File: src/rtl/modulo_general_pkg.sv
// Shared definitions for the modulo_general setpoint controller.
//   - state_e         : controller FSM state encoding
//   - AMP_GAIN_DEFAULT: gain word for the programmable amplifier (-1 on both channels)
//   - bit-index constants for the amplifier load and the 34-clock ADC read frame
//   - measure()       : maps the top bits of a channel-A sample to an unsigned 8-bit value
package modulo_general_pkg;

  typedef enum logic [2:0] {
    AMP_LOAD = 3'd0,
    AMP_DONE = 3'd1,
    CONV     = 3'd2,
    READ     = 3'd3,
    UPDATE   = 3'd4
  } state_e;

  localparam logic [7:0] AMP_GAIN_DEFAULT = 8'h11;

  // Amplifier gain word is 8 bits, indices 0..7.
  localparam logic [5:0] AMP_LAST_IDX = 6'd7;

  // ADC frame: 34 SPI_CLK cycles, channel A occupies indices 2..15.
  localparam logic [5:0] READ_BITS     = 6'd34;
  localparam logic [5:0] READ_LAST_IDX = READ_BITS - 6'd1;
  localparam logic [5:0] CHA_FIRST_IDX = 6'd2;
  localparam logic [5:0] CHA_LAST_IDX  = 6'd15;

  localparam int unsigned CHA_WIDTH = 14;
  typedef logic [CHA_WIDTH-1:0] cha_sample_t;

  // Offset-binary conversion: flipping the sign bit of a[13:6] turns the
  // two's complement sample into an unsigned value centred on 0x80.
  function automatic logic [7:0] measure(input logic [7:0] a_hi);
    return {~a_hi[7], a_hi[6:0]};
  endfunction

endpackage

File: src/rtl/modulo_general_spi_clk_gen.sv
// SPI clock divider with edge strobes.
//   clk, rst  : system clock, asynchronous active-low reset
//   en_i      : divider runs while high; held low the phase restarts at the
//               beginning of a low half-period
//   drive_i   : SPI_CLK pin follows the internal phase only while high
//   sclk_o    : registered SPI clock (idles low)
//   rise_o    : one-clk strobe, the coming edge raises the internal phase
//   fall_o    : one-clk strobe, the coming edge ends a full SPI_CLK period
module modulo_general_spi_clk_gen #(
  parameter int unsigned CLK_DIV = 2
) (
  input  logic clk,
  input  logic rst,
  input  logic en_i,
  input  logic drive_i,
  output logic sclk_o,
  output logic rise_o,
  output logic fall_o
);

  localparam int unsigned    DIV_W    = (CLK_DIV > 1) ? $clog2(CLK_DIV) : 1;
  localparam logic [DIV_W-1:0] DIV_LAST = DIV_W'(CLK_DIV - 1);

  logic [DIV_W-1:0] div_q, div_d;
  logic             phase_q, phase_d;
  logic             sclk_q, sclk_d;
  logic             tick_s;

  // Divider next state; the phase toggles every CLK_DIV enabled cycles.
  always_comb begin
    tick_s = en_i && (div_q == DIV_LAST);
    if (!en_i) begin
      div_d   = '0;
      phase_d = 1'b0;
    end else if (tick_s) begin
      div_d   = '0;
      phase_d = ~phase_q;
    end else begin
      div_d   = div_q + DIV_W'(1);
      phase_d = phase_q;
    end
    // The pin is gated so it stays low between transfers while the period
    // timing keeps running.
    if (drive_i) begin
      sclk_d = phase_d;
    end else begin
      sclk_d = 1'b0;
    end
  end

  // Divider and SPI clock registers.
  always_ff @(posedge clk or negedge rst) begin
    if (!rst) begin
      div_q   <= '0;
      phase_q <= 1'b0;
      sclk_q  <= 1'b0;
    end else begin
      div_q   <= div_d;
      phase_q <= phase_d;
      sclk_q  <= sclk_d;
    end
  end

  assign rise_o = tick_s & ~phase_q;
  assign fall_o = tick_s & phase_q;
  assign sclk_o = sclk_q;

endmodule

File: src/rtl/modulo_general.sv
// Closed-loop PWM controller: programs the amplifier gain once, then
// repeatedly starts an ADC conversion, reads channel A over SPI, nudges the
// PWM duty one step toward the setpoint and drives the actuator.
//   clk, rst     : 50 MHz clock, asynchronous active-low reset
//   referencia   : unsigned 8-bit setpoint, looked at only in UPDATE
//   MISO         : ADC serial data, sampled on SPI_CLK rising edges
//   MOSI, CS_AMP : amplifier serial data / chip select (active low)
//   SPI_CLK      : shared SPI clock, idles low
//   ADC_Conv     : ADC conversion start pulse
//   PWM          : actuator drive
//   SPI_SS_B, DAC_CS, FPGA_INIT_B, AMP_Shunt : fixed levels keeping the
//                  other bus devices quiet and the amplifier powered
module modulo_general
  import modulo_general_pkg::*;
#(
  parameter int unsigned CLK_DIV  = 2,
  parameter logic [7:0]  AMP_GAIN = AMP_GAIN_DEFAULT,
  parameter int unsigned PWM_BITS = 8
) (
  input  logic       clk,
  input  logic       rst,
  input  logic [7:0] referencia,
  input  logic       MISO,
  output logic       MOSI,
  output logic       SPI_CLK,
  output logic       CS_AMP,
  output logic       ADC_Conv,
  output logic       PWM,
  output logic       SPI_SS_B,
  output logic       DAC_CS,
  output logic       FPGA_INIT_B,
  output logic       AMP_Shunt
);

  localparam logic [PWM_BITS-1:0] DUTY_MAX = {PWM_BITS{1'b1}};

  state_e              state_q, state_d;
  logic [5:0]          bit_cnt_q, bit_cnt_d;
  cha_sample_t         a_q, a_d;
  logic [7:0]          meas_s;
  logic [PWM_BITS-1:0] duty_q, duty_d;
  logic [PWM_BITS-1:0] duty_act_q, duty_act_d;
  logic [PWM_BITS-1:0] cnt_q, cnt_d;
  logic                mosi_q, mosi_d;
  logic                cs_amp_q, cs_amp_d;
  logic                adc_conv_q, adc_conv_d;
  logic                pwm_q, pwm_d;
  logic [2:0]          amp_idx_s;
  logic                sclk_en_s, sclk_drive_s, rise_s, fall_s, sclk_s;

  // The divider pauses for the single-clk UPDATE so each CONV starts on a
  // fresh low half-period.
  assign sclk_en_s = (state_q != UPDATE);

  modulo_general_spi_clk_gen #(
    .CLK_DIV (CLK_DIV)
  ) u_spi_clk_gen (
    .clk     (clk),
    .rst     (rst),
    .en_i    (sclk_en_s),
    .drive_i (sclk_drive_s),
    .sclk_o  (sclk_s),
    .rise_o  (rise_s),
    .fall_o  (fall_s)
  );

  // FSM state and SPI bit-index registers.
  always_ff @(posedge clk or negedge rst) begin
    if (!rst) begin
      state_q   <= AMP_LOAD;
      bit_cnt_q <= '0;
    end else begin
      state_q   <= state_d;
      bit_cnt_q <= bit_cnt_d;
    end
  end

  // FSM next state; every state except UPDATE lasts a whole number of
  // SPI_CLK periods, each period ending on a fall strobe.
  always_comb begin
    state_d   = state_q;
    bit_cnt_d = bit_cnt_q;
    case (state_q)
      AMP_LOAD: begin
        if (fall_s && (bit_cnt_q == AMP_LAST_IDX)) begin
          state_d   = AMP_DONE;
          bit_cnt_d = '0;
        end else if (fall_s) begin
          bit_cnt_d = bit_cnt_q + 6'd1;
        end else begin
          bit_cnt_d = bit_cnt_q;
        end
      end
      AMP_DONE: begin
        if (fall_s) begin
          state_d = CONV;
        end else begin
          state_d = AMP_DONE;
        end
      end
      CONV: begin
        if (fall_s) begin
          state_d   = READ;
          bit_cnt_d = '0;
        end else begin
          state_d = CONV;
        end
      end
      READ: begin
        if (fall_s && (bit_cnt_q == READ_LAST_IDX)) begin
          state_d   = UPDATE;
          bit_cnt_d = '0;
        end else if (fall_s) begin
          bit_cnt_d = bit_cnt_q + 6'd1;
        end else begin
          bit_cnt_d = bit_cnt_q;
        end
      end
      UPDATE: begin
        // The amplifier is never revisited; only a reset reprograms it.
        state_d = CONV;
      end
      default: begin
        state_d   = AMP_LOAD;
        bit_cnt_d = '0;
      end
    endcase
  end

  // Output decode, computed from the next state so the pins are registered
  // and line up with the state they belong to.
  always_comb begin
    sclk_drive_s = (state_d == AMP_LOAD) || (state_d == READ);
    cs_amp_d     = (state_d != AMP_LOAD);
    adc_conv_d   = (state_d == CONV);
    amp_idx_s    = 3'd7 - bit_cnt_d[2:0];
    // MOSI may move on any edge except one that raises SPI_CLK, so the
    // amplifier always sees a settled bit on its sampling edge.
    if (state_d == AMP_LOAD) begin
      if (rise_s) begin
        mosi_d = mosi_q;
      end else begin
        mosi_d = AMP_GAIN[amp_idx_s];
      end
    end else begin
      mosi_d = 1'b0;
    end
  end

  // Registered output pins.
  always_ff @(posedge clk or negedge rst) begin
    if (!rst) begin
      mosi_q     <= 1'b0;
      cs_amp_q   <= 1'b1;
      adc_conv_q <= 1'b0;
      pwm_q      <= 1'b0;
    end else begin
      mosi_q     <= mosi_d;
      cs_amp_q   <= cs_amp_d;
      adc_conv_q <= adc_conv_d;
      pwm_q      <= pwm_d;
    end
  end

  // Channel-A shifter and the single-step duty controller.
  always_comb begin
    meas_s = measure(a_q[CHA_WIDTH-1:CHA_WIDTH-8]);
    if ((state_q == READ) && rise_s &&
        (bit_cnt_q >= CHA_FIRST_IDX) && (bit_cnt_q <= CHA_LAST_IDX)) begin
      a_d = {a_q[CHA_WIDTH-2:0], MISO};
    end else begin
      a_d = a_q;
    end
    duty_d = duty_q;
    if (state_q == UPDATE) begin
      if ((referencia > meas_s) && (duty_q != DUTY_MAX)) begin
        duty_d = duty_q + PWM_BITS'(1);
      end else if ((referencia < meas_s) && (duty_q != '0)) begin
        duty_d = duty_q - PWM_BITS'(1);
      end else begin
        duty_d = duty_q;
      end
    end else begin
      duty_d = duty_q;
    end
  end

  // PWM: the active duty is only swapped as the counter wraps to 0, so a
  // running period is never cut short or stretched.
  always_comb begin
    cnt_d = cnt_q + PWM_BITS'(1);
    if (cnt_q == DUTY_MAX) begin
      duty_act_d = duty_q;
    end else begin
      duty_act_d = duty_act_q;
    end
    pwm_d = (cnt_d < duty_act_d);
  end

  // Datapath registers.
  always_ff @(posedge clk or negedge rst) begin
    if (!rst) begin
      a_q        <= '0;
      duty_q     <= '0;
      duty_act_q <= '0;
      cnt_q      <= '0;
    end else begin
      a_q        <= a_d;
      duty_q     <= duty_d;
      duty_act_q <= duty_act_d;
      cnt_q      <= cnt_d;
    end
  end

  assign MOSI        = mosi_q;
  assign SPI_CLK     = sclk_s;
  assign CS_AMP      = cs_amp_q;
  assign ADC_Conv    = adc_conv_q;
  assign PWM         = pwm_q;
  assign SPI_SS_B    = 1'b1;
  assign DAC_CS      = 1'b1;
  assign FPGA_INIT_B = 1'b1;
  assign AMP_Shunt   = 1'b0;

endmodule

File: config.mk
export PLATFORM = ihp-sg13g2
export DESIGN_NAME = modulo_general
export DESIGN_NICKNAME = d
export VERILOG_FILES = /design/src/rtl/modulo_general_pkg.sv /design/src/rtl/modulo_general_spi_clk_gen.sv /design/src/rtl/modulo_general.sv
export SDC_FILE = /design/constraint.sdc
export NUM_CORES = 1
export LEC_CHECK = 0
export ABC_AREA = 1
export BUFFER_PORTS_ARGS = -buffer_cell sg13g2_buf_2
export CORE_UTILIZATION = 30
export DETAILED_ROUTE_END_ITERATION = 10
export HOLD_SLACK_MARGIN = 0.15
export SLEW_MARGIN = 30
export SYNTH_ARGS = -nofsm -noshare
export SYNTH_HDL_FRONTEND = slang
export SYNTH_SLANG_ARGS = --single-unit
File: constraint.sdc
create_clock -name clk -period 1.45 [get_ports clk]
set_clock_uncertainty 0.1 [all_clocks]
set_input_delay 0.2175 -clock clk [delete_from_list [all_inputs] [get_ports clk]]
set_output_delay 0.2175 -clock clk [all_outputs]
set_load 0.1 [all_outputs]
# Word-level counts from Yosys, hierarchy flattened
# Memories as Yosys holds them, arrays and structs flattened.
# Index checks and enable logic that the tools add are counted.
# Widths: inputs -> output; s select.
[classes]
add_sub_neg = 6
order_cmp = 6
eq_ne = 13
n_mux = 21
bitwise = 5
reduce_logical = 17
[ops]
columns = ["op", "count"]
rows = [
  ["$mux 6", 4],
  ["$mux 8", 3],
  ["$pmux 6 s4", 1],
  ["$add 8x1->8 const B", 2],
  ["$lt 8x8->1", 2],
  ["$pmux 3 s5", 1],
  ["$eq 3x2->1 const B", 4],
  ["$mux 1", 9],
  ["$eq 8x8->1 const B", 1],
  ["$gt 8x8->1", 1],
  ["$logic_and 1x1->1", 8],
  ["$ne 8x8->1 const B", 1],
  ["$reduce_bool 8->1", 1],
  ["$sub 8x1->8 const B", 1],
  ["$add 6x1->6 const B", 1],
  ["$eq 6x3->1 const B", 1],
  ["$eq 6x6->1 const B", 1],
  ["$ge 6x2->1 const B", 1],
  ["$le 6x4->1 const B", 1],
  ["$logic_not 3->1", 2],
  ["$mux 3", 2],
  ["$lt 3x4->1 const B", 1],
  ["$ne 2x2->1 const B", 2],
  ["$reduce_and 2->1", 2],
  ["other kinds (12)", 15],
]
[word_totals]
register_bits = 54
rom_bits = 8
input_bits = 11
word_cells = 83
n_memories = 1
[mem_list]
columns = ["memory", "words", "width", "rd", "rd_clocked_by_memory_dff", "wr", "line_no", "rtl"]
rows = [
  ["(name not given)", 8, 1, 1, 0, 0, "modulo_general.sv:143", "mosi_d = AMP_GAIN[amp_idx_s];"],
]

# Longest topological paths before layout
# Gate-level depths: netlist of run 1.
[depth]
ltp_word = 11
depth_mapped = 19
ltp_nobuf = 18

# Modules after synthesis
# From an unflattened synthesis of run 1, not the netlist that was laid out.
[unflattened]
cells_unflattened = 366
area_unflattened_um2 = 5267.1
[modules_own_cells]
columns = ["module", "instances", "cells_per_inst", "area_per_inst_um2"]
rows = [
  ["modulo_general", 1, 352, 5029.4],
  ["modulo_general_spi_clk_gen", 1, 14, 237.7],
]

# Worst setup path after synthesis of run 1
# OpenSTA, ideal clock, no wires.
[synth_path]
path_type = "input -> register"
startpoint = "in referencia[7]"
endpoint = "reg duty_q[7]"
arrival_time_ns = 1.321
t_required_ns = 1.230
slack_ns = -0.090
path_stages = 18
path_buffers = 1
path_cell_list = "inv_1 nand2_1 nand2_1 nor2_1 nand2_1 inv_1 nand2_1 nand2_1 nand2_2 buf_8 xnor2_1 nand4_1 nand2_1 nand2_1 nand2_1 nand2_1 nand3_1 nand2_1"
[synth_via]
elab_chain_len = 4
elab_cells_between_ends = 7
classes_between = "2 x order compare; 1 x mux; 4 x reduce/logical"
[synth_rtl]
columns = ["element", "line_no", "rtl"]
rows = [
  ["start: declaration", "modulo_general.sv:22", "input logic [7:0] referencia,"],
  ["$gt 8x8->1 / $lt 8x8->1 (equally long branches)", "modulo_general.sv:176, modulo_general.sv:178", ""],
  ["$logic_and 1x1->1, on equally long branches", "modulo_general.sv:176, modulo_general.sv:178", ""],
  ["$reduce_bool 2->1 (no line)", "--", ""],
  ["$reduce_and 2->1 (no line)", "--", ""],
  ["end signal: assignment", "modulo_general.sv:209", "duty_q <= duty_d;"],
  ["end: declaration", "modulo_general.sv:41", "logic [PWM_BITS-1:0] duty_q, duty_d;"],
]
# Parallel ways exist; a longest one is shown, timed or not.
# A chain may end at the register's enable or synchronous reset.

# Worst setup path in the final report of run 1
[layout_path]
startpoint = "reg a_q[10]"
endpoint = "reg duty_q[7]"
[layout_via]
elab_chain_len = 4
elab_cells_between_ends = 7
classes_between = "2 x order compare; 1 x mux; 4 x reduce/logical"
[layout_rtl]
columns = ["element", "line_no", "rtl"]
rows = [
  ["start: declaration", "modulo_general.sv:39", "cha_sample_t a_q, a_d;"],
  ["start signal: assignment", "modulo_general.sv:203", "a_q <= '0;"],
  ["start signal: assignment", "modulo_general.sv:208", "a_q <= a_d;"],
  ["$gt 8x8->1 / $lt 8x8->1 (equally long branches)", "modulo_general.sv:176, modulo_general.sv:178", ""],
  ["$logic_and 1x1->1, on equally long branches", "modulo_general.sv:176, modulo_general.sv:178", ""],
  ["$reduce_bool 2->1 (no line)", "--", ""],
  ["$reduce_and 2->1 (no line)", "--", ""],
]
# Parallel ways exist; a longest one is shown, timed or not.

==> flow_results.xml, run 1 <==
<?xml version="1.0" encoding="UTF-8"?>
<metrics>
  <group name="synthesis">
    <metric name="top_area_cells_in_the_synthesized_netlist" unit="">sg13g2_dfrbpq_1 (51%), sg13g2_nand2_1 (9.5%), sg13g2_inv_1 (5.7%), sg13g2_nor2_1 (4.7%), sg13g2_a21oi_1 (4.0%)</metric>
    <metric name="synth-seq-area-share" unit="%">50.7</metric>
    <metric name="synth_cell_type_count" unit="">32</metric>
    <metric name="syn-instance-count" unit="">353</metric>
    <metric name="synth_ff_type" unit="">sg13g2_dfrbpq_1</metric>
    <metric name="synth_area" unit="mm^2">0.00521</metric>
    <metric name="synth_top_area_share" unit="%">50.7</metric>
    <metric name="synthesis.yosys.warnings" unit="">1</metric>
    <metric name="synth.avg_cell_area" unit="um^2">14.8</metric>
    <metric name="synth_top_area_cell" unit="">sg13g2_dfrbpq_1</metric>
    <metric name="total_of_flip_flops_plus_latches_after_synthesis" unit="">54</metric>
  </group>
  <group name="cts">
    <metric name="tritoncts_buffers" unit="">9</metric>
    <metric name="clock_path_buffers" unit="">2</metric>
    <metric name="worst_setup_hold_path_clk_slew" unit="ns">0.05</metric>
    <metric name="cts.root.buffer_cell" unit="">sg13g2_buf_4</metric>
    <metric name="worstSkewPairLatency" unit="ns">0.23</metric>
    <metric name="cts_tree" unit="">done</metric>
    <metric name="sinks_on_the_clock_net" unit="">54</metric>
    <metric name="htreeDepth" unit="">3</metric>
  </group>
  <group name="drt">
    <metric name="dr.pass1.iters" unit="">4</metric>
    <metric name="remaining_drc_errors" unit="">0</metric>
    <metric name="vias_after_detailed_routing" unit="">2626</metric>
    <metric name="via_per_inst" unit="">5.11</metric>
    <metric name="totalWireLength" unit="mm">9.00</metric>
    <metric name="drt.antenna.violating_nets" unit="">0</metric>
    <metric name="iter_0_drt_violations" unit="">127</metric>
    <metric name="average_wire_length_per_cell_after_detail_routing" unit="um">17.5</metric>
  </group>
  <group name="timing">
    <metric name="setup_tns" unit="ns">-0.578</metric>
    <metric name="report.final.slew_viol_count" unit="">0</metric>
    <metric name="setup_viol" unit="">7</metric>
    <metric name="hold_ws" unit="ns">0.183</metric>
    <metric name="clock.fmax" unit="MHz">627</metric>
    <metric name="worst_slack" unit="ns">-0.145</metric>
    <metric name="final.min_clock_period" unit="ns">1.59</metric>
    <metric name="max_slew.worst_pin.slew" unit="ns">0.248</metric>
    <metric name="grt_setup_unrepaired" unit="">yes</metric>
    <metric name="drv_fanout" unit="">0</metric>
    <metric name="slew_headroom" unit="%">90.1</metric>
    <metric name="final.period_utilization" unit="%">110</metric>
    <metric name="hold_violations" unit="">0</metric>
  </group>
  <group name="critical_path">
    <metric name="critical_path_class" unit="">flop to flop</metric>
    <metric name="critical_path.cell_chain" unit="">inv_1, o21ai_1, nor2_2, nand2_2, nor2_2, nor2b_2, nand3_1, a21oi_2, nand2_2, nand4_1, nand2_1, nand2_2, nand2_2, nand2_2, nand3_1, nand2_1</metric>
    <metric name="crit-reg2reg-launch" unit="">a_q[10]</metric>
    <metric name="timing.reg2reg.worst_path_depth" unit="">16</metric>
    <metric name="r2r_setup_slack" unit="ns">-0.14</metric>
    <metric name="arrival" unit="ns">1.61</metric>
    <metric name="destination_of_the_worst_register_to_register_timing_path" unit="">duty_q[7]</metric>
    <metric name="worstSetupEndpointType" unit="">flop</metric>
    <metric name="timing.critical_path.slowest_cell_delay" unit="ns">0.19</metric>
    <metric name="cp_top_family" unit="">simple AND/OR/NAND/NOR gates</metric>
    <metric name="timing.critical_path.fanout_max" unit="">3</metric>
    <metric name="timing.critical_path.slowest_stage_cell" unit="">sg13g2_dfrbpq_1</metric>
    <metric name="timing.critical_path.required" unit="ns">1.47</metric>
    <metric name="path_buf_inv" unit="">1</metric>
    <metric name="critical-path-top-cell-by-count" unit="">sg13g2_nand2_2</metric>
    <metric name="cp.depth" unit="">16</metric>
    <metric name="crit_path_start_kind" unit="">flop</metric>
  </group>
  <group name="outcome">
    <metric name="violations_in_the_final_reports" unit="">setup timing</metric>
    <metric name="outcome" unit="">finished with violations</metric>
  </group>
  <group name="floorplanning">
    <metric name="die-height" unit="um">167</metric>
    <metric name="std_cell_rows" unit="">34</metric>
    <metric name="io-pin-count" unit="">20</metric>
    <metric name="floorplan.die_area" unit="mm^2">0.0278</metric>
    <metric name="well_tap_count" unit="">0</metric>
    <metric name="die-width" unit="um">167</metric>
    <metric name="initial_utilization" unit="%">30.8</metric>
    <metric name="core_area" unit="mm^2">0.0169</metric>
  </group>
  <group name="power">
    <metric name="ir_worst_vdd" unit="uV">3470</metric>
    <metric name="pwr_density_cell" unit="mW/mm^2">403</metric>
    <metric name="power" unit="mW">2.74</metric>
    <metric name="p_leak" unit="nW">658</metric>
  </group>
  <group name="global_routing">
    <metric name="grt_max_degree" unit="">9</metric>
    <metric name="grt_antenna_before_repair" unit="">0</metric>
    <metric name="global_route_wire_length_before_repair" unit="mm">14.5</metric>
    <metric name="first_global_vias" unit="">2569</metric>
    <metric name="grtUsageTotal" unit="%">4.42</metric>
    <metric name="gr-total-overflow" unit="">0</metric>
  </group>
  <group name="cells_and_area">
    <metric name="layout_common_cells" unit="">sg13g2_buf_1 (124), sg13g2_inv_1 (49), sg13g2_dfrbpq_1 (46), sg13g2_nand2_1 (42), sg13g2_nand2_2 (35)</metric>
    <metric name="fillerInstances" unit="">1090</metric>
    <metric name="drive_gt1_share" unit="%">23.7</metric>
    <metric name="n_antenna_cell" unit="">0</metric>
    <metric name="area.growth.synth_to_final" unit="%">30.4</metric>
    <metric name="finalNetCount" unit="">520</metric>
    <metric name="utilization" unit="%">40.2</metric>
    <metric name="layout.cells.most_common" unit="">sg13g2_buf_1</metric>
  </group>
  <group name="hold_path">
    <metric name="hold_path_startpoint" unit="">u_spi_clk_gen.div_q</metric>
    <metric name="end_point_of_the_most_critical_hold_path" unit="">u_spi_clk_gen.div_q</metric>
    <metric name="min-delay-path-class" unit="">flop to flop</metric>
    <metric name="timing.hold.worst_path_depth" unit="">1</metric>
  </group>
  <group name="place">
    <metric name="detailedPlacementHpwl" unit="mm">6.56</metric>
    <metric name="detailedPlace.worstSlack" unit="ns">-0.218</metric>
    <metric name="finalWeightedCongestion" unit="">0.458</metric>
    <metric name="count_of_buffers_inserted_at_the_top_level_ports" unit="">15</metric>
  </group>
  <group name="flow_run">
    <metric name="max_cap_violations" unit="">0</metric>
  </group>
</metrics>
metrics by stage:
step                      std cells  cell area, um^2
after floorplan                 355             5280
after global placement          464             6090
after detailed placement        464             6090
after CTS                       499             6550
after global routing            514             6800
final                           514             6800
final cells by class:
class	count	area [um^2]	area share, %
flip-flops and latches	54	2660	39.1
multi-input cells	230	2320	34.2
repair buffers	153	1280	18.8
inverters	57	332	4.88
clock buffers	14	167	2.46
tie cells	4	29.0	0.427
clock inverters	2	10.9	0.160
state kept, by name (all words and copies together), names as in the netlist:
| register | flops |
|---|---|
| duty_q | 8 |
| u_spi_clk_gen.div_q | 1 |
| cnt_q | 8 |
| state_q | 3 |
| MOSI | 1 |
| PWM | 1 |
| a_q | 14 |
| CS_AMP | 1 |
| u_spi_clk_gen.sclk_o | 1 |
| u_spi_clk_gen.phase_q | 1 |
| duty_act_q | 8 |
| bit_cnt_q | 6 |
| ADC_Conv | 1 |
cells by family after synthesis:
| kind of cell | after synthesis | share of synthesized area (%) |
|---|---|---|
| AOI/OAI and AO/OA | 53 | 9.64 |
| xor gates and xnor gates | 16 | 4.46 |
| buffers and inverters | 67 | 8.08 |
| DFF | 54 | 50.7 |
| muxes | 6 | 2.09 |
| other | 2 | 0.278 |
| and+or+nand+nor | 155 | 24.7 |
synthesized netlist by cell type, types with 4 or more instances:
cell	n
sg13g2_mux2_1	6
sg13g2_nor2b_1	4
sg13g2_nand4_1	4
sg13g2_a22oi_1	4
sg13g2_o21ai_1	23
sg13g2_buf_1	7
sg13g2_nor2_1	34
sg13g2_nand2_2	9
sg13g2_xnor2_1	13
sg13g2_a21oi_1	23
sg13g2_dfrbpq_1	54
sg13g2_and2_1	5
sg13g2_nor3_1	11
sg13g2_nand2_1	68
sg13g2_nand3_1	6
sg13g2_inv_1	55
per-layer routing:
layer	routed length (um)	up-vias	track usage, %
Metal4	110	0	0
Metal3	3510	33	6.64
Metal2	5380	1115	11.6
Metal1	-	1478	-
Metal5	0	-	0
worst max-delay path by stage:
stage                            to  slack, ns           from
after CTS                       PWM      -0.12       cnt_q[0]
after floorplan                 PWM      -0.07       cnt_q[1]
after detailed placement  duty_q[7]      -0.22  referencia[3]
final                     duty_q[7]      -0.14        a_q[10]
after global placement    duty_q[6]      -0.15  referencia[5]
after global routing      duty_q[7]      -0.26        a_q[10]
power breakdown:
part	internal, mW	switching [mW]	total [mW]
Clock	0.272	0.329	0.602
Sequential	1.97	0.000448	1.97
Combinational	0.0652	0.101	0.166
timing repair:
| item | in CTS | in global routing |
|---|---|---|
| gates resized for setup | 33 | 32 |
| pin swaps | 25 | 32 |
| setup endpoints to repair | 10 | 24 |
| endpoints found under the hold margin | 4 | 0 |
| setup buffers | 17 | 17 |
| hold buffers | 2 | 0 |
Power figures use the tool's default switching activity.
==> run 2, diff against run 1 <==
SKIP_LAST_GASP = 1   (was unset)
SYNTH_HIERARCHICAL = 1   (was unset)
==> run 2 against run 1 <==
  * The flow still finishes with violations (setup timing)
  * Sequential share of layout area shrank 0.33 points
  * Largest power group unchanged
  * Setup slack lost 0.20 ns
  * Power grew 0.84%
  * Cell count shrank 0.58%
  * Critical endpoint unchanged
==> flow_results.xml, run 2 <==
<?xml version="1.0" encoding="UTF-8"?>
<metrics>
  <group name="global_routing">
    <metric name="gr-total-overflow" unit="">0</metric>
    <metric name="grtUsageTotal" unit="%">4.40</metric>
    <metric name="global_route_wire_length_before_repair" unit="mm">14.5</metric>
    <metric name="first_global_vias" unit="">2583</metric>
    <metric name="grt_antenna_before_repair" unit="">0</metric>
    <metric name="grt_max_degree" unit="">9</metric>
  </group>
  <group name="drt">
    <metric name="drt.antenna.violating_nets" unit="">0</metric>
    <metric name="remaining_drc_errors" unit="">0</metric>
    <metric name="detailed_routing_wirelength_on_metal2" unit="mm">5.36</metric>
    <metric name="vias_after_detailed_routing" unit="">2693</metric>
    <metric name="dr.pass1.iters" unit="">4</metric>
    <metric name="average_wire_length_per_cell_after_detail_routing" unit="um">18.2</metric>
    <metric name="metal4_wire_length" unit="um">194</metric>
    <metric name="iter_0_drt_violations" unit="">129</metric>
    <metric name="routed-wl-metal3" unit="mm">3.68</metric>
    <metric name="via_per_inst" unit="">5.27</metric>
    <metric name="totalWireLength" unit="mm">9.31</metric>
  </group>
  <group name="floorplanning">
    <metric name="die-width" unit="um">168</metric>
    <metric name="floorplan.die_area" unit="mm^2">0.0281</metric>
    <metric name="die-height" unit="um">168</metric>
    <metric name="io-pin-count" unit="">20</metric>
    <metric name="std_cell_rows" unit="">34</metric>
    <metric name="well_tap_count" unit="">0</metric>
    <metric name="initial_utilization" unit="%">31.0</metric>
    <metric name="core_area" unit="mm^2">0.0170</metric>
  </group>
  <group name="timing">
    <metric name="clock.fmax" unit="MHz">557</metric>
    <metric name="setup_viol" unit="">10</metric>
    <metric name="grt_setup_unrepaired" unit="">yes</metric>
    <metric name="max_slew.worst_pin.slew" unit="ns">0.229</metric>
    <metric name="hold_ws" unit="ns">0.183</metric>
    <metric name="setup_tns" unit="ns">-2.30</metric>
    <metric name="final.min_clock_period" unit="ns">1.79</metric>
    <metric name="report.final.slew_viol_count" unit="">0</metric>
    <metric name="slew_headroom" unit="%">90.9</metric>
    <metric name="drv_fanout" unit="">0</metric>
    <metric name="final.period_utilization" unit="%">124</metric>
    <metric name="hold_violations" unit="">0</metric>
    <metric name="worst_slack" unit="ns">-0.344</metric>
  </group>
  <group name="hold_path">
    <metric name="hold_path_startpoint" unit="">u_spi_clk_gen/div_q</metric>
    <metric name="end_point_of_the_most_critical_hold_path" unit="">u_spi_clk_gen/div_q</metric>
    <metric name="timing.hold.worst_path_depth" unit="">1</metric>
    <metric name="min-delay-path-class" unit="">flop to flop</metric>
  </group>
  <group name="synthesis">
    <metric name="synth.avg_cell_area" unit="um^2">14.4</metric>
    <metric name="synth_area" unit="mm^2">0.00527</metric>
    <metric name="top_area_cells_in_the_synthesized_netlist" unit="">sg13g2_dfrbpq_1 (50%), sg13g2_nand2_1 (9.8%), sg13g2_inv_1 (6.0%), sg13g2_a21oi_1 (4.3%), sg13g2_nor2_1 (4.3%)</metric>
    <metric name="total_of_flip_flops_plus_latches_after_synthesis" unit="">54</metric>
    <metric name="synth_ff_type" unit="">sg13g2_dfrbpq_1</metric>
    <metric name="synth_cell_type_count" unit="">28</metric>
    <metric name="synthTopCellsByCount" unit="">sg13g2_nand2_1 (71), sg13g2_inv_1 (58), sg13g2_dfrbpq_1 (54)</metric>
    <metric name="synthesis.yosys.warnings" unit="">4</metric>
    <metric name="post-synth-top-count-cell" unit="">sg13g2_nand2_1</metric>
    <metric name="synth_top_area_share" unit="%">50.2</metric>
    <metric name="synth_top_area_cell" unit="">sg13g2_dfrbpq_1</metric>
    <metric name="syn-instance-count" unit="">366</metric>
    <metric name="synth-seq-area-share" unit="%">50.2</metric>
  </group>
  <group name="critical_path">
    <metric name="critical_path_class" unit="">flop to flop</metric>
    <metric name="destination_of_the_worst_register_to_register_timing_path" unit="">duty_q[7]</metric>
    <metric name="r2r_setup_slack" unit="ns">-0.34</metric>
    <metric name="critical-path-top-cell-by-count" unit="">sg13g2_nand2_2</metric>
    <metric name="cp_top_family" unit="">simple AND/OR/NAND/NOR gates</metric>
    <metric name="timing.critical_path.slowest_cell_delay" unit="ns">0.20</metric>
    <metric name="worstSetupEndpointType" unit="">flop</metric>
    <metric name="crit-reg2reg-launch" unit="">a_q[10]</metric>
    <metric name="critical_path.cell_chain" unit="">inv_1, nand2_1, nand2_1, nor2_2, nand2_2, nor3_1, buf_2, nor3_2, buf_1, nor2_2, a21oi_2, nand2_2, nand4_1, nand2_2, nand2_2, nand2_2, nand2_1, nand3_1, nand2_1</metric>
    <metric name="timing.reg2reg.worst_path_depth" unit="">19</metric>
    <metric name="cp.depth" unit="">19</metric>
    <metric name="arrival" unit="ns">1.81</metric>
    <metric name="path_buf_inv" unit="">3</metric>
    <metric name="timing.critical_path.slowest_stage_cell" unit="">sg13g2_dfrbpq_1</metric>
    <metric name="crit_path_start_kind" unit="">flop</metric>
    <metric name="timing.critical_path.fanout_max" unit="">3</metric>
    <metric name="timing.critical_path.required" unit="ns">1.47</metric>
  </group>
  <group name="place">
    <metric name="detailedPlacementHpwl" unit="mm">6.61</metric>
    <metric name="count_of_buffers_inserted_at_the_top_level_ports" unit="">15</metric>
    <metric name="finalWeightedCongestion" unit="">0.473</metric>
  </group>
  <group name="cells_and_area">
    <metric name="area.growth.synth_to_final" unit="%">30.2</metric>
    <metric name="drive_gt1_share" unit="%">24.5</metric>
    <metric name="layout_common_cells" unit="">sg13g2_buf_1 (101), sg13g2_nand2_1 (51), sg13g2_inv_1 (49), sg13g2_dfrbpq_1 (46), sg13g2_buf_2 (28)</metric>
    <metric name="fillerInstances" unit="">1091</metric>
    <metric name="layout.cells.most_common" unit="">sg13g2_buf_1</metric>
    <metric name="finalNetCount" unit="">517</metric>
    <metric name="largest-register" unit="">a_q</metric>
    <metric name="n_antenna_cell" unit="">0</metric>
    <metric name="largest_reg_flops" unit="">14</metric>
  </group>
  <group name="power">
    <metric name="power.sequential.fraction" unit="%">71.4</metric>
    <metric name="internal_power" unit="mW">2.33</metric>
    <metric name="net_switching_fraction_of_the_power" unit="%">15.7</metric>
    <metric name="netSwitchingPower" unit="mW">0.433</metric>
    <metric name="pwr-share-comb" unit="%">7.1</metric>
    <metric name="p_leak" unit="nW">662</metric>
    <metric name="pwr_density_cell" unit="mW/mm^2">403</metric>
    <metric name="clock_power_share" unit="%">21.5</metric>
    <metric name="ir_worst_vdd" unit="uV">4510</metric>
  </group>
  <group name="cts">
    <metric name="tritoncts_buffers" unit="">9</metric>
    <metric name="clock_path_buffers" unit="">2</metric>
    <metric name="worst_setup_hold_path_clk_slew" unit="ns">0.06</metric>
    <metric name="cts.root.buffer_cell" unit="">sg13g2_buf_4</metric>
    <metric name="cts_tree" unit="">done</metric>
    <metric name="sinks_on_the_clock_net" unit="">54</metric>
    <metric name="worstSkewPairLatency" unit="ns">0.24</metric>
    <metric name="htreeDepth" unit="">3</metric>
  </group>
  <group name="outcome">
    <metric name="outcome" unit="">finished with violations</metric>
    <metric name="violations_in_the_final_reports" unit="">setup timing</metric>
  </group>
  <group name="flow_run">
    <metric name="max_cap_violations" unit="">0</metric>
  </group>
</metrics>
-- run 2: changes by cell type after synthesis, sizes merged, moves of 3 or more --
cell    delta
and2       -5
xor2       +5
nand2b     +9
nor3       +3
nand3      +7
xnor2      -4
nand4      +3
inv        +5
-- run 2: kinds of logic (layout without fill, tap and decap cells) --
group,after synthesis,in the layout,synth area share [%]
and+or+nand+nor,166,166,26.0
buffers and inverters,71,214,7.92
DFF,54,54,50.2
AOI/OAI and AO/OA,50,50,8.85
xor gates and xnor gates,17,17,4.68
muxes,6,6,2.07
other,2,4,0.276
-- run 2: timing repair --
item                                    CTS  global route
pin swaps                                 9            24
setup buffers                             9            17
hold endpoints to repair                  4             0
endpoints found under the setup margin   12            32
resized for setup                        17            44
hold buffers                              2             0
-- run 2: metrics by stage --
step / instance area (um^2) / utilization, % / std cells / total power, mW / setup slack [ns]
final: 6860 / 40.4 / 511 / 2.77 / -0.344
after global routing: 6860 / 40.4 / 511 / 2.86 / -0.488
after CTS: 6550 / 38.6 / 494 / 2.77 / -0.245
after detailed placement: 6180 / 36.4 / 468 / 2.16 / -0.307
after global placement: 6180 / 36.4 / 468 / 2.16 / -0.274
after floorplan: 5410 / - / 368 / 2.09 / -0.204
-- run 2: how the worst max path moves through the flow --
| stage | start | end | slack [ns] |
|---|---|---|---|
| floorplan | a_q[12] | duty_q[7] | -0.20 |
| global placement | referencia[6] | duty_q[6] | -0.27 |
| detailed placement | referencia[6] | duty_q[7] | -0.31 |
| CTS | a_q[12] | duty_q[7] | -0.25 |
| global route | a_q[11] | duty_q[7] | -0.49 |
| finish | a_q[10] | duty_q[7] | -0.34 |
-- run 2: layout make-up --
type / instances / area [um^2] / share of cell area (%)
Multi-Input combinational cell: 239 / 2390 / 34.9
Clock buffer: 14 / 167 / 2.43
Tie cell: 4 / 29.0 / 0.423
Inverter: 62 / 383 / 5.58
Timing Repair Buffer: 136 / 1210 / 17.7
Sequential cell: 54 / 2660 / 38.8
Clock inverter: 2 / 10.9 / 0.159
-- run 2: power by group through the flow --
stage	logic (mW)	clock network [mW]	registers, mW
after floorplan	0.0903	0	2.00
after global placement	0.152	0	2.00
after detailed placement	0.154	0	2.00
after CTS	0.173	0.624	1.97
after global routing	0.212	0.676	1.97
final	0.196	0.594	1.98
-- run 2: metal layers --
layer   track usage (%)  up-vias  share of wire [%]
Metal2             11.2     1164                 58
Metal5                0        -               0.84
Metal3             6.92       43                 40
Metal1                -     1479                  -
Metal4                0        7                2.1
